$ cat src/rtl/pq_pkg.sv
// Shared types for the hardware priority queue (HWPQ) family and its front ends.
// A smaller key means higher priority (min-queue); KV_EMPTY marks "no pair".
package pq_pkg;

  localparam int KEY_W       = 8;
  localparam int VAL_W       = 8;
  localparam int PQ_CAPACITY = 15;
  localparam bit MIN_PQ      = 1'b1;

  typedef struct packed {
    logic [KEY_W-1:0] key;
    logic [VAL_W-1:0] val;
  } kv_t;

  localparam kv_t KV_EMPTY = '{key: {KEY_W{1'b1}}, val: {VAL_W{1'b0}}};

  typedef enum logic {PQ_OP_ENQ, PQ_OP_DEQ} pq_op_t;

  typedef enum logic [1:0] {
    ARB_IDLE  = 2'd0,
    ARB_ISSUE = 2'd1,
    ARB_WAIT  = 2'd2,
    ARB_RESP  = 2'd3
  } pq_arb_state_t;

  // Successor of a round-robin index among n slots, wrapping n-1 -> 0.
  function automatic int rr_next(input int idx, input int n);
    return (idx >= n - 1) ? 0 : idx + 1;
  endfunction

endpackage

$ cat src/rtl/pq_arbiter_rr_arb.sv
// Combinational round-robin picker: grants the first set request bit at or
// after ptr, scanning cyclically over NREQ slots.
module rr_arb #(
  parameter int NREQ = 4,
  localparam int IW = (NREQ > 1) ? $clog2(NREQ) : 1
) (
  input  logic [NREQ-1:0] req,
  input  logic [IW-1:0]   ptr,
  output logic [IW-1:0]   gnt_idx,
  output logic            gnt_any
);

  logic [IW:0]   sum;
  logic [IW-1:0] cand;

  always_comb begin
    gnt_idx = '0;
    gnt_any = 1'b0;
    sum     = '0;
    cand    = '0;
    for (int i = 0; i < NREQ; i++) begin
      // ptr < NREQ and i < NREQ, so one conditional subtract is a full modulo
      sum = {1'b0, ptr} + (IW+1)'(i);
      if (sum >= (IW+1)'(NREQ)) begin
        sum = sum - (IW+1)'(NREQ);
      end
      cand = sum[IW-1:0];
      if (!gnt_any && req[cand]) begin
        gnt_any = 1'b1;
        gnt_idx = cand;
      end
    end
  end

endmodule

$ cat src/rtl/pq_arbiter.sv
// Round-robin front end sharing one HWPQ among NREQ requesters. One request is
// in flight at a time; each accepted request yields a one-cycle response strobe.
module pq_arbiter
  import pq_pkg::*;
#(
  parameter int NREQ = 4
) (
  input  logic            clk,
  input  logic            rst,
  input  logic [NREQ-1:0] req_valid,
  input  logic [NREQ-1:0] req_deq,
  input  kv_t  [NREQ-1:0] req_kv,
  output logic [NREQ-1:0] req_ready,
  output logic [NREQ-1:0] resp_valid,
  output kv_t             resp_kv,
  output logic            resp_err,
  output logic            pq_enq,
  output logic            pq_deq,
  output kv_t             pq_kvi,
  input  kv_t             pq_kvo,
  input  logic            pq_busy,
  input  logic            pq_full,
  input  logic            pq_empty
);

  localparam int IW = (NREQ > 1) ? $clog2(NREQ) : 1;

  pq_arb_state_t state, state_nxt;
  logic [IW-1:0] rr_ptr;
  logic [IW-1:0] gnt_q;
  logic [IW-1:0] pick_idx;
  logic          pick_any;
  pq_op_t        op_q;
  logic          accept;
  logic          issue_err;

  rr_arb #(.NREQ(NREQ)) u_rr_arb (
    .req     (req_valid),
    .ptr     (rr_ptr),
    .gnt_idx (pick_idx),
    .gnt_any (pick_any)
  );

  // No handshake may complete while reset is held, or the request would be lost.
  always_comb begin
    accept    = (state == ARB_IDLE) && pick_any && !rst;
    issue_err = (op_q == PQ_OP_ENQ) ? pq_full : pq_empty;
  end

  always_comb begin
    req_ready  = '0;
    resp_valid = '0;
    pq_enq     = 1'b0;
    pq_deq     = 1'b0;
    if (accept) begin
      req_ready[pick_idx] = 1'b1;
    end
    if (state == ARB_RESP) begin
      resp_valid[gnt_q] = 1'b1;
    end
    if ((state == ARB_ISSUE) && !issue_err) begin
      pq_enq = (op_q == PQ_OP_ENQ);
      pq_deq = (op_q == PQ_OP_DEQ);
    end
  end

  always_comb begin
    state_nxt = state;
    case (state)
      ARB_IDLE:  if (accept) state_nxt = ARB_ISSUE;
      ARB_ISSUE: state_nxt = issue_err ? ARB_RESP : ARB_WAIT;
      ARB_WAIT:  if (!pq_busy) state_nxt = ARB_RESP;
      ARB_RESP:  state_nxt = ARB_IDLE;
      default:   state_nxt = ARB_IDLE;
    endcase
  end

  always_ff @(posedge clk or posedge rst) begin
    if (rst) begin
      state    <= ARB_IDLE;
      rr_ptr   <= '0;
      gnt_q    <= '0;
      op_q     <= PQ_OP_ENQ;
      resp_err <= 1'b0;
      resp_kv  <= KV_EMPTY;
      pq_kvi   <= KV_EMPTY;
    end else begin
      state <= state_nxt;
      case (state)
        ARB_IDLE: begin
          if (accept) begin
            gnt_q    <= pick_idx;
            op_q     <= req_deq[pick_idx] ? PQ_OP_DEQ : PQ_OP_ENQ;
            pq_kvi   <= req_deq[pick_idx] ? KV_EMPTY : req_kv[pick_idx];
            resp_err <= 1'b0;
            resp_kv  <= KV_EMPTY;
          end
        end
        ARB_ISSUE: begin
          resp_err <= issue_err;
          // pq_kvo is a live peek of the head; grab it before the pop lands
          if ((op_q == PQ_OP_DEQ) && !issue_err) begin
            resp_kv <= pq_kvo;
          end
        end
        ARB_RESP: begin
          rr_ptr <= IW'(rr_next(int'(gnt_q), NREQ));
        end
        default: ;
      endcase
    end
  end

endmodule

$ cat config.mk
export PLATFORM = asap7
export DESIGN_NAME = pq_arbiter
export DESIGN_NICKNAME = d
export VERILOG_FILES = /design/src/rtl/pq_pkg.sv /design/src/rtl/pq_arbiter_rr_arb.sv /design/src/rtl/pq_arbiter.sv
export SDC_FILE = /design/constraint.sdc
export NUM_CORES = 1
export LEC_CHECK = 0
export BUFFER_PORTS_ARGS = -buffer_cell BUFx2_ASAP7_75t_R
export CAP_MARGIN = 0
export CORE_AREA = 1 1 10.8 11
export CORNER = WC
export DETAILED_ROUTE_END_ITERATION = 6
export DIE_AREA = 0 0 11.8 12
export PLACE_DENSITY = 0.76
export SYNTH_ARGS = -nofsm -noshare
export SYNTH_HDL_FRONTEND = slang
export SYNTH_HIERARCHICAL = 1
export SYNTH_MINIMUM_KEEP_SIZE = 0
export SYNTH_SLANG_ARGS = --single-unit
$ cat constraint.sdc
# times in ps, capacitances in fF
create_clock -name clk -period 544 [get_ports clk]
set_input_delay 108.8 -clock clk [delete_from_list [all_inputs] [get_ports clk]]
set_output_delay 108.8 -clock clk [all_outputs]
set_load 2 [all_outputs]
==> results of run 1 <==
-- timing repair --
item                       4_1_cts  5_1_grt
setup endpoints to repair        4       21
hold endpoints to repair         0        0
resized for setup                9       10
setup buffers                    6        6
pin swaps                        5        8
cloned                           0        4
-- cell families (layout without fill, tap and decap cells) --
kind of cell / Yosys count / count (layout) / synth area share
AO/OA/AOI/OAI: 102 / 102 / 0.305
XOR/XNOR: 2 / 2 / 0.00758
buffers and inverters: 93 / 251 / 0.130
flip-flops: 40 / 40 / 0.358
other: 1 / 40 / 0.00103
AND/OR/NAND/NOR: 93 / 93 / 0.199
-- registers in the layout, summed over array words and instances, names as in the netlist --
register  count
state         2
rr_ptr        2
resp_kv      16
gnt_q         2
pq_kvi       16
resp_err      1
op_q          1
-- layout make-up --
class	instances	area share
clock buffers	8	0.0117
inverters	70	0.0547
multi-input cells	197	0.372
flip-flops and latches	40	0.260
well taps	72	0.0360
tie cells	40	0.0300
repair buffers	173	0.236
-- synth_stat cells --
master,number
OA211x2,19
BUFx12f,2
AOI21x1,4
AO211x2,8
BUFx6f,3
XNOR2x2,1
OR4x1,11
INVx3,2
OA21x2,21
OR3x1,4
OAI21x1,4
XOR2x2,1
INVx1,66
AND3x1,7
NOR2x1,5
INVx2,2
TIEHIx1,1
OA221x2,8
OR2x2,1
AND2x2,29
OAI22x1,8
AO32x1,2
AO21x1,27
AND4x1,8
AO21x2,1
BUFx3,4
DFFASRHQNx1,40
NAND2x1,28
BUFx2,14
-- worst max-delay path: cells and delay by family (launching register included) --
family | cells | cell delay (ps)
flops | 1 | 103
buf+inv | 6 | 170
simple gates | 1 | 42
compound gates | 5 | 252
-- where the power goes --
group / internal (µW) / switching (µW) / leakage (µW)
registers: 108 / 15.3 / 0.0991
logic: 159 / 151 / 0.517
clock network: 14.9 / 20.9 / 0.00990
total: 282 / 187 / 0.626
-- through the flow --
step / utilization / power, µW
2_1_floorplan: - / 360
3_3_place_gp: 0.586 / 410
3_5_place_dp: 0.586 / 413
4_1_cts: 0.601 / 457
5_1_grt: 0.614 / 489
6_report: 0.614 / 469
-- worst max path at each step --
stage          cells after the start         start           end
2_1_floorplan                      9     rr_ptr[1]  req_ready[2]
3_3_place_gp                      11  req_valid[2]     pq_kvi[8]
3_5_place_dp                      11  req_valid[2]     pq_kvi[9]
4_1_cts                            8     rr_ptr[0]  req_ready[1]
5_1_grt                            8     rr_ptr[0]  req_ready[1]
6_report                          12     rr_ptr[0]     pq_kvi[4]
-- metal layers --
| metal | up-vias | GRT usage |
|---|---|---|
| M1 | 1456 | - |
| M2 | 1793 | 0.169 |
| M3 | 229 | 0.155 |
| M4 | 46 | 0.0624 |
| M5 | 0 | 0.0217 |
| M6 | 0 | 0 |
| M7 | - | 0 |
==> results.sh, run 1 <==
export IMPL_rrSetupSlack_ps=-28
export IMPL_hold_depth=3
export IMPL_start_util=0.445
export IMPL_grt_pass1_wl_um=1570
export IMPL_final_setup_viol_count=21
export IMPL_violations="setup timing"
export IMPL_route_m4_wl_um=165
export IMPL_yosysUniqueCellTypes=29
export IMPL_r2r_end="pq_kvi[4]"
export IMPL_ys_ff_latch=40
export IMPL_worstHoldEndpoint="state[0]"
export IMPL_hp_class="input port to flop"
export IMPL_synthCells=331
export IMPL_clock_fmax_ghz=1.75
export IMPL_dieWidth_um=11.8
export IMPL_status="complete, but fails checks"
export IMPL_setup_tns_ps=-292
export IMPL_gp_routability_congestion=0.563
export IMPL_vdd_drop_max_mv=2.70
export IMPL_drv_cap=0
export IMPL_seq_area_frac_synth=0.358
export IMPL_instances_no_fill=600
export IMPL_cp_required_ps=620
export IMPL_ant_nets=0
export IMPL_cts_path_max_buffers=2
export IMPL_power_density_nw_per_um2=8040
export IMPL_final_nets=620
export IMPL_worstRegToRegCells=12
export IMPL_drt_vias_per_instance=5.87
export IMPL_final_cell_mix="160 x BUFx2, 63 x INVx1, 40 x DFFASRHQNx1, 40 x TIEHIx1, 29 x AND2x2"
export IMPL_hp_start="pq_busy"
export IMPL_grt_remaining_overflow=0
export IMPL_cp_slowest_cell="DFFASRHQNx1"
export IMPL_diodes=0
export IMPL_wl_um=980
export IMPL_relSlewSlack=0.370
export IMPL_slew_viol_final=0
export IMPL_route_detailed_drc=0
export IMPL_seq_area_um2=15.2
export IMPL_die_y_um=12
export IMPL_clock_sinks=40
export IMPL_end_kind="flop"
export IMPL_drt_m2_wl_um=346
export IMPL_dr_total_vias=3524
export IMPL_h_tree_depth=2
export IMPL_period_minus_slack_ps=572
export IMPL_cts_buffers_inserted=5
export IMPL_rsz0062_at_grt="yes"
export IMPL_placed_cells=576
export IMPL_dr_pass1_iters=2
export IMPL_track_usage=0.0824
export IMPL_dp_hpwl_um=787
export IMPL_io_buffers=135
export IMPL_worstMarginPinSlew_ps=202
export IMPL_synth_area_um2=42.3
export IMPL_grt_pass1_vias=3452
export IMPL_drive_gt1_frac=0.527
export IMPL_drt_iter0_drc=52
export IMPL_avgSynthCellArea_um2=0.128
export IMPL_clkTransAtPathRegs_ps=55
export IMPL_wl_m3_um=437
export IMPL_cellLeakagePower_uw=0.626
export IMPL_rr_startpoint="rr_ptr[0]"
export IMPL_synth_area_leaders="DFFASRHQNx1 36%, INVx1 6.8%, AND2x2 6.0%"
export IMPL_fin_worst_skew_ps=7.84
export IMPL_hold_buffers=0
export IMPL_whs_ps=68.7
export IMPL_yosysWarnings=33
export IMPL_fin_ws_ps=-28.1
export IMPL_stdcell_area_um2=58.3
export IMPL_core_um2=95.0
export IMPL_pin_count=136
export IMPL_fin_crit_sh=1.05
export IMPL_finalHoldViolCount=0
export IMPL_dpl_instance_area_um2=55.7
export IMPL_slowest_delay_ps=103
export IMPL_worstSkewPairLatency_ps=79
export IMPL_worstPathCellList="INVx2, INVx2, OR3x1, OA211x2, AOI21x1, BUFx2, BUFx2, INVx3, OA211x2, BUFx4, OA221x2, AO21x1"
export IMPL_clockRootBuffer="BUFx2"
export IMPL_fill_cells=505
export IMPL_multi_input_area_um2=21.7
export IMPL_rows=36
export IMPL_wl_per_cell_um=1.63
export IMPL_synth_top_cell_by_area="DFFASRHQNx1"
export IMPL_crit_fanout=4
export IMPL_crit_type="flop to flop"
export IMPL_final_common_cell="BUFx2"
export IMPL_cts_tree="built"
export IMPL_dieArea_um2=142
export IMPL_highest_layer="M5"
export IMPL_area_delta_synth_final_pct=37.9
export IMPL_post_place_ws_ps=-6.49
export IMPL_critPathLaunchType="flop"
export IMPL_cp_data_arrival_time_ps=648
export IMPL_synth_top_area_frac=0.358
export IMPL_grt_max_degree=41
(Power assumes the default switching activity.)
==> run 2, diff against run 1 <==
- SKIP_LAST_GASP: unset -> 1
==> run 2 against run 1 <==
- the run still ends with setup timing unresolved
- highest routed layer unchanged
- die area unchanged
- register-to-register slack hardly changed
- largest cell class unchanged
- sequential power about the same
- critical path type unchanged
==> results.sh, run 2 (synthesis gave the netlist of run 1 again) <==
export IMPL_cp_slowest_cell="DFFASRHQNx1"
export IMPL_period_minus_slack_ps=571
export IMPL_wl_m3_um=435
export IMPL_drive_gt1_frac=0.527
export IMPL_critPathLaunchType="flop"
export IMPL_fin_crit_sh=1.05
export IMPL_fin_util=0.614
export IMPL_hold_buffers=0
export IMPL_cellLeakagePower_uw=0.626
export IMPL_slowest_delay_ps=103
export IMPL_dieWidth_um=11.8
export IMPL_final_common_cell="BUFx2"
export IMPL_grt_remaining_overflow=0
export IMPL_switchingPower_uw=187
export IMPL_clkTransAtPathRegs_ps=55
export IMPL_seq_area_um2=15.2
export IMPL_cts_path_max_buffers=2
export IMPL_core_um2=95.0
export IMPL_finalHoldViolCount=0
export IMPL_crit_fanout=4
export IMPL_grt_pass1_vias=3444
export IMPL_drt_m2_wl_um=346
export IMPL_wl_um=979
export IMPL_final_nets=620
export IMPL_diodes=0
export IMPL_violations="setup timing"
export IMPL_track_usage=0.0824
export IMPL_clockPowerShare=0.076
export IMPL_whs_ps=68.6
export IMPL_drt_iter0_drc=50
export IMPL_cp_data_arrival_time_ps=647
export IMPL_h_tree_depth=2
export IMPL_die_y_um=12
export IMPL_vdd_drop_max_mv=2.70
export IMPL_cp_required_ps=620
export IMPL_cts_tree="built"
export IMPL_fin_worst_skew_ps=7.88
export IMPL_rsz0062_at_grt="yes"
export IMPL_route_m4_wl_um=165
export IMPL_dp_hpwl_um=787
export IMPL_end_kind="flop"
export IMPL_fin_ws_ps=-27.3
export IMPL_rows=36
export IMPL_io_buffers=135
export IMPL_pin_count=136
export IMPL_dieArea_um2=142
export IMPL_ant_nets=0
export IMPL_dr_pass1_iters=2
export IMPL_worstPathCellList="INVx2, INVx2, OR3x1, OA211x2, AOI21x1, BUFx2, BUFx2, INVx3, OA211x2, BUFx4, OA221x2, AO21x1"
export IMPL_seqPwrFrac=0.263
export IMPL_power_density_nw_per_um2=8040
export IMPL_final_setup_viol_count=21
export IMPL_start_util=0.445
export IMPL_drt_vias_per_instance=5.89
export IMPL_status="complete, but fails checks"
export IMPL_hp_class="input port to flop"
export IMPL_crit_type="flop to flop"
export IMPL_area_delta_synth_final_pct=37.8
export IMPL_clockRootBuffer="BUFx2"
export IMPL_route_detailed_drc=0
export IMPL_clock_fmax_ghz=1.75
export IMPL_final_cell_mix="161 x BUFx2, 63 x INVx1, 40 x DFFASRHQNx1, 40 x TIEHIx1, 29 x AND2x2"
export IMPL_cts_buffers_inserted=5
export IMPL_clock_sinks=40
export IMPL_slew_viol_final=0
export IMPL_fill_cells=506
export IMPL_relSlewSlack=0.370
export IMPL_multi_input_area_um2=21.7
export IMPL_worstSkewPairLatency_ps=79
export IMPL_grt_max_degree=41
export IMPL_swShare=0.398
export IMPL_worstMarginPinSlew_ps=202
export IMPL_grt_pass1_wl_um=1570
export IMPL_gp_routability_congestion=0.563
export IMPL_top_regs="pq_kvi: 16 flops, resp_kv: 16 flops"
export IMPL_wl_per_cell_um=1.63
export IMPL_internal_power_uw=281
export IMPL_combPwrFrac=0.661
export IMPL_dr_total_vias=3534
export IMPL_drv_cap=0
run 2: cell count changes in the layout (fill, tap and decap cells not counted):
cell and delta:
BUFx2 +1, BUFx3 -1
run 2: power by group through the flow:
| stage | clock [µW] | sequential (µW) | combinational, µW |
|---|---|---|---|
| 2_1_floorplan | 0 | 124 | 236 |
| 3_3_place_gp | 0 | 125 | 285 |
| 3_5_place_dp | 0 | 125 | 288 |
| 4_1_cts | 36.7 | 123 | 296 |
| 5_1_grt | 38.4 | 125 | 326 |
| 6_report | 35.8 | 123 | 310 |
run 2: worst paths after layout:
check	startpoint	endpoint	slack [ps]	depth (start not counted)
max in group asynchronous	rst	resp_kv[11]	336	3
worst min-delay path	pq_busy	state[0]	69	3
worst max-delay path	rr_ptr[0]	pq_kvi[4]	-27	12
min in group asynchronous	rst	resp_kv[6]	100	3
worst min register to register	resp_kv[6]	resp_kv[6]	101	2
worst max register to register	rr_ptr[0]	pq_kvi[4]	-27	12
run 2: what timing repair did:
| item | CTS | global route |
|---|---|---|
| gates cloned | 0 | 4 |
| resized for setup | 7 | 11 |
| pin swaps | 4 | 7 |
| setup buffers | 6 | 6 |
| endpoints found under the setup margin | 4 | 21 |
run 2: area by class of cell:
cell class                      count  area share
Sequential cell                    40       0.260
Multi-Input combinational cell    197       0.372
Inverter                           70      0.0548
Timing Repair Buffer              173       0.236
Tie cell                           40      0.0300
Clock buffer                        8      0.0118
Tap cell                           72      0.0360
run 2: critical path, delay by kind of cell (launching register included):
| kind | cells | cell delay, ps |
|---|---|---|
| flip-flops | 1 | 103 |
| AND/OR/NAND/NOR | 1 | 42 |
| buffers and inverters | 6 | 170 |
| AO/OA/AOI/OAI | 5 | 252 |
run 2: stage by stage:
step	setup TNS [ps]	power, µW	instance area (µm²)	instances	setup slack [ps]
3_5_place_dp	-18.6	413	55.7	576	-6.49
5_1_grt	-601	489	58.3	600	-44.2
4_1_cts	-182	456	57.1	590	-28.8
2_1_floorplan	0	360	44.0	370	7.75
3_3_place_gp	0	410	55.7	576	2.42
6_report	-263	469	58.3	600	-27.3
run 2: routing by layer:
metal,GRT usage,up-vias,share of wire
M1,-,1456,-
M2,0.169,1803,0.35
M3,0.155,229,0.44
M4,0.0624,46,0.17
M5,0.0217,0,0.032
M6,0,0,0
M7,0,-,0
==> run 3, diff against run 2 <==
==> constraint.sdc (replaced) <==
# times in ps, capacitances in fF
create_clock -name clk -period 544 [get_ports clk]
set_input_delay 0 -clock clk [delete_from_list [all_inputs] [get_ports clk]]
set_output_delay 0 -clock clk [all_outputs]
set_load 2 [all_outputs]
==> run 3 against run 2 <==
- the flow now finishes without violations
- largest cell class unchanged
- count of clock-buffer cells in the layout stayed put
- sequential power about the same
- cell area increased by 4.6%
- critical path depth shrank 2
==> results.sh, run 3 (synthesis gave the netlist of run 1 again) <==
export IMPL_status="complete, no violations"
export IMPL_start_util=0.445
export IMPL_fin_worst_skew_ps=8.56
export IMPL_drt_vias_per_instance=5.91
export IMPL_cellLeakagePower_uw=0.641
export IMPL_dieWidth_um=11.8
export IMPL_cts_buffers_inserted=5
export IMPL_grt_pass1_wl_um=1770
export IMPL_grt_pass1_vias=3822
export IMPL_relSlewSlack=0.404
export IMPL_clock_fmax_ghz=1.90
export IMPL_cp_endpoint="pq_kvi[12]"
export IMPL_dp_hpwl_um=797
export IMPL_track_usage=0.0931
export IMPL_grt_max_degree=32
export IMPL_internal_power_uw=279
export IMPL_fill_cells=502
export IMPL_hold_depth=5
export IMPL_wl_um=1080
export IMPL_rows=36
export IMPL_grt_remaining_overflow=0
export IMPL_rr_startpoint="rr_ptr[0]"
export IMPL_cp_required_ps=600
export IMPL_swShare=0.400
export IMPL_whs_ps=3.65
export IMPL_clock_sinks=40
export IMPL_combPwrFrac=0.637
export IMPL_dr_total_vias=3799
export IMPL_final_nets=663
export IMPL_final_common_cell="BUFx2"
export IMPL_worstRegToRegCells=10
export IMPL_final_cell_mix="212 x BUFx2, 64 x INVx1, 40 x DFFASRHQNx1, 40 x TIEHIx1, 29 x AND2x2"
export IMPL_slew_viol_final=0
export IMPL_gp_routability_congestion=0.540
export IMPL_core_um2=95.0
export IMPL_critPathLaunchType="flop"
export IMPL_startpoint="rr_ptr[0]"
export IMPL_path_common_cell="OA211x2"
export IMPL_crit_fanout=9
export IMPL_crit_type="flop to flop"
export IMPL_cp_slowest_cell="DFFASRHQNx1"
export IMPL_h_tree_depth=2
export IMPL_finalHoldViolCount=0
export IMPL_io_buffers=135
export IMPL_period_minus_slack_ps=527
export IMPL_clockPowerShare=0.099
export IMPL_end_kind="flop"
export IMPL_seqPwrFrac=0.264
export IMPL_slowest_delay_ps=97
export IMPL_die_y_um=12
export IMPL_top_regs="pq_kvi: 16 flops, resp_kv: 16 flops"
export IMPL_worstSkewPairLatency_ps=82
export IMPL_drt_iter0_drc=69
export IMPL_cts_tree="built"
export IMPL_fin_total_pwr_uw=467
export IMPL_drv_cap=0
export IMPL_worstMarginPinSlew_ps=191
export IMPL_worstPathCellList="INVx1, INVx2, OR3x1, OA211x2, AOI21x1, INVx3, OA211x2, BUFx6f, OAI22x1, OA21x2"
export IMPL_hp_class="input port to flop"
export IMPL_rsz0062_at_grt="yes"
export IMPL_rrSetupSlack_ps=17
export IMPL_setup_tns_ps=0
export IMPL_wl_per_cell_um=1.68
export IMPL_ant_nets=0
export IMPL_drive_gt1_frac=0.559
export IMPL_area_delta_synth_final_pct=44.1
export IMPL_fin_crit_sh=0.969
export IMPL_power_density_nw_per_um2=7650
export IMPL_final_setup_viol_count=0
export IMPL_cts_path_max_buffers=2
export IMPL_r2r_end="pq_kvi[12]"
export IMPL_route_detailed_drc=0
export IMPL_diodes=0
export IMPL_clockRootBuffer="BUFx2"
export IMPL_cp_data_arrival_time_ps=583
export IMPL_vdd_drop_max_mv=2.63
export IMPL_dr_pass1_iters=3
export IMPL_clkTransAtPathRegs_ps=56
export IMPL_switchingPower_uw=187
export IMPL_pin_count=136
export IMPL_dieArea_um2=142
==> run 3: timing repair <==
item / 4_1_cts / 5_1_grt
setup buffers: 0 / 5
hold buffers: 65 / 0
gates resized for setup: 4 / 1
setup endpoints to repair: 2 / 16
pin swaps: 0 / 1
hold endpoints to repair: 45 / 0
cloned: 0 / 1
==> run 3: worst min-delay path by stage <==
| stage | from | end | slack (ps) |
|---|---|---|---|
| after floorplan | pq_kvo[4] | resp_kv[4] | 29 |
| after global placement | rst | state[1] | 45 |
| after detailed placement | rst | resp_kv[5] | 46 |
| after CTS | req_valid[0] | gnt_q[0] | 4 |
| after global routing | req_kv[33] | pq_kvi[1] | 2 |
| final | req_valid[0] | gnt_q[0] | 4 |
==> run 3: layer usage <==
metal	up-vias	wire length, µm	GRT usage	share of wire
M1	1542	-	-	-
M7	-	0	0	0
M6	0	0	0	0
M4	50	161	0.0521	0.15
M3	245	518	0.188	0.48
M2	1962	364	0.191	0.34
M5	0	39	0.0257	0.036
==> run 3: stage by stage <==
step / worst slack [ps] / instance area [µm²] / cells / utilization
6_report: 16.9 / 61.0 / 643 / 0.642
5_1_grt: -4.37 / 61.0 / 643 / 0.642
4_1_cts: 7.20 / 60.4 / 637 / 0.636
3_5_place_dp: 19.6 / 54.7 / 564 / 0.576
3_3_place_gp: 31.8 / 54.7 / 564 / 0.576
2_1_floorplan: 19.9 / 44.0 / 370 / -
==> run 3: critical path, delay by kind of cell, from the launching register on <==
family	cells	cell delay, ps
DFF	1	97
and+or+nand+nor	1	44
AOI/OAI and AO/OA	5	240
buffers and inverters	4	119
==> run 3: power by group through the flow <==
stage          clock network [µW]  logic, µW  registers (µW)
2_1_floorplan                   0        236             124
3_3_place_gp                    0        278             125
3_5_place_dp                    0        281             126
4_1_cts                      46.9        291             123
5_1_grt                      48.7        312             125
6_report                     46.3        297             123
==> run 3: layout make-up <==
cell class                 count  area [µm²]  share of cell area
inverter                      70        3.18              0.0521
multi-input combinational    197        21.6               0.355
tie                           40        1.75              0.0287
clock buffer                   8       0.948              0.0155
sequential                    40        15.2               0.249
timing repair buffer         216        16.2               0.266
tap                           72        2.10              0.0344
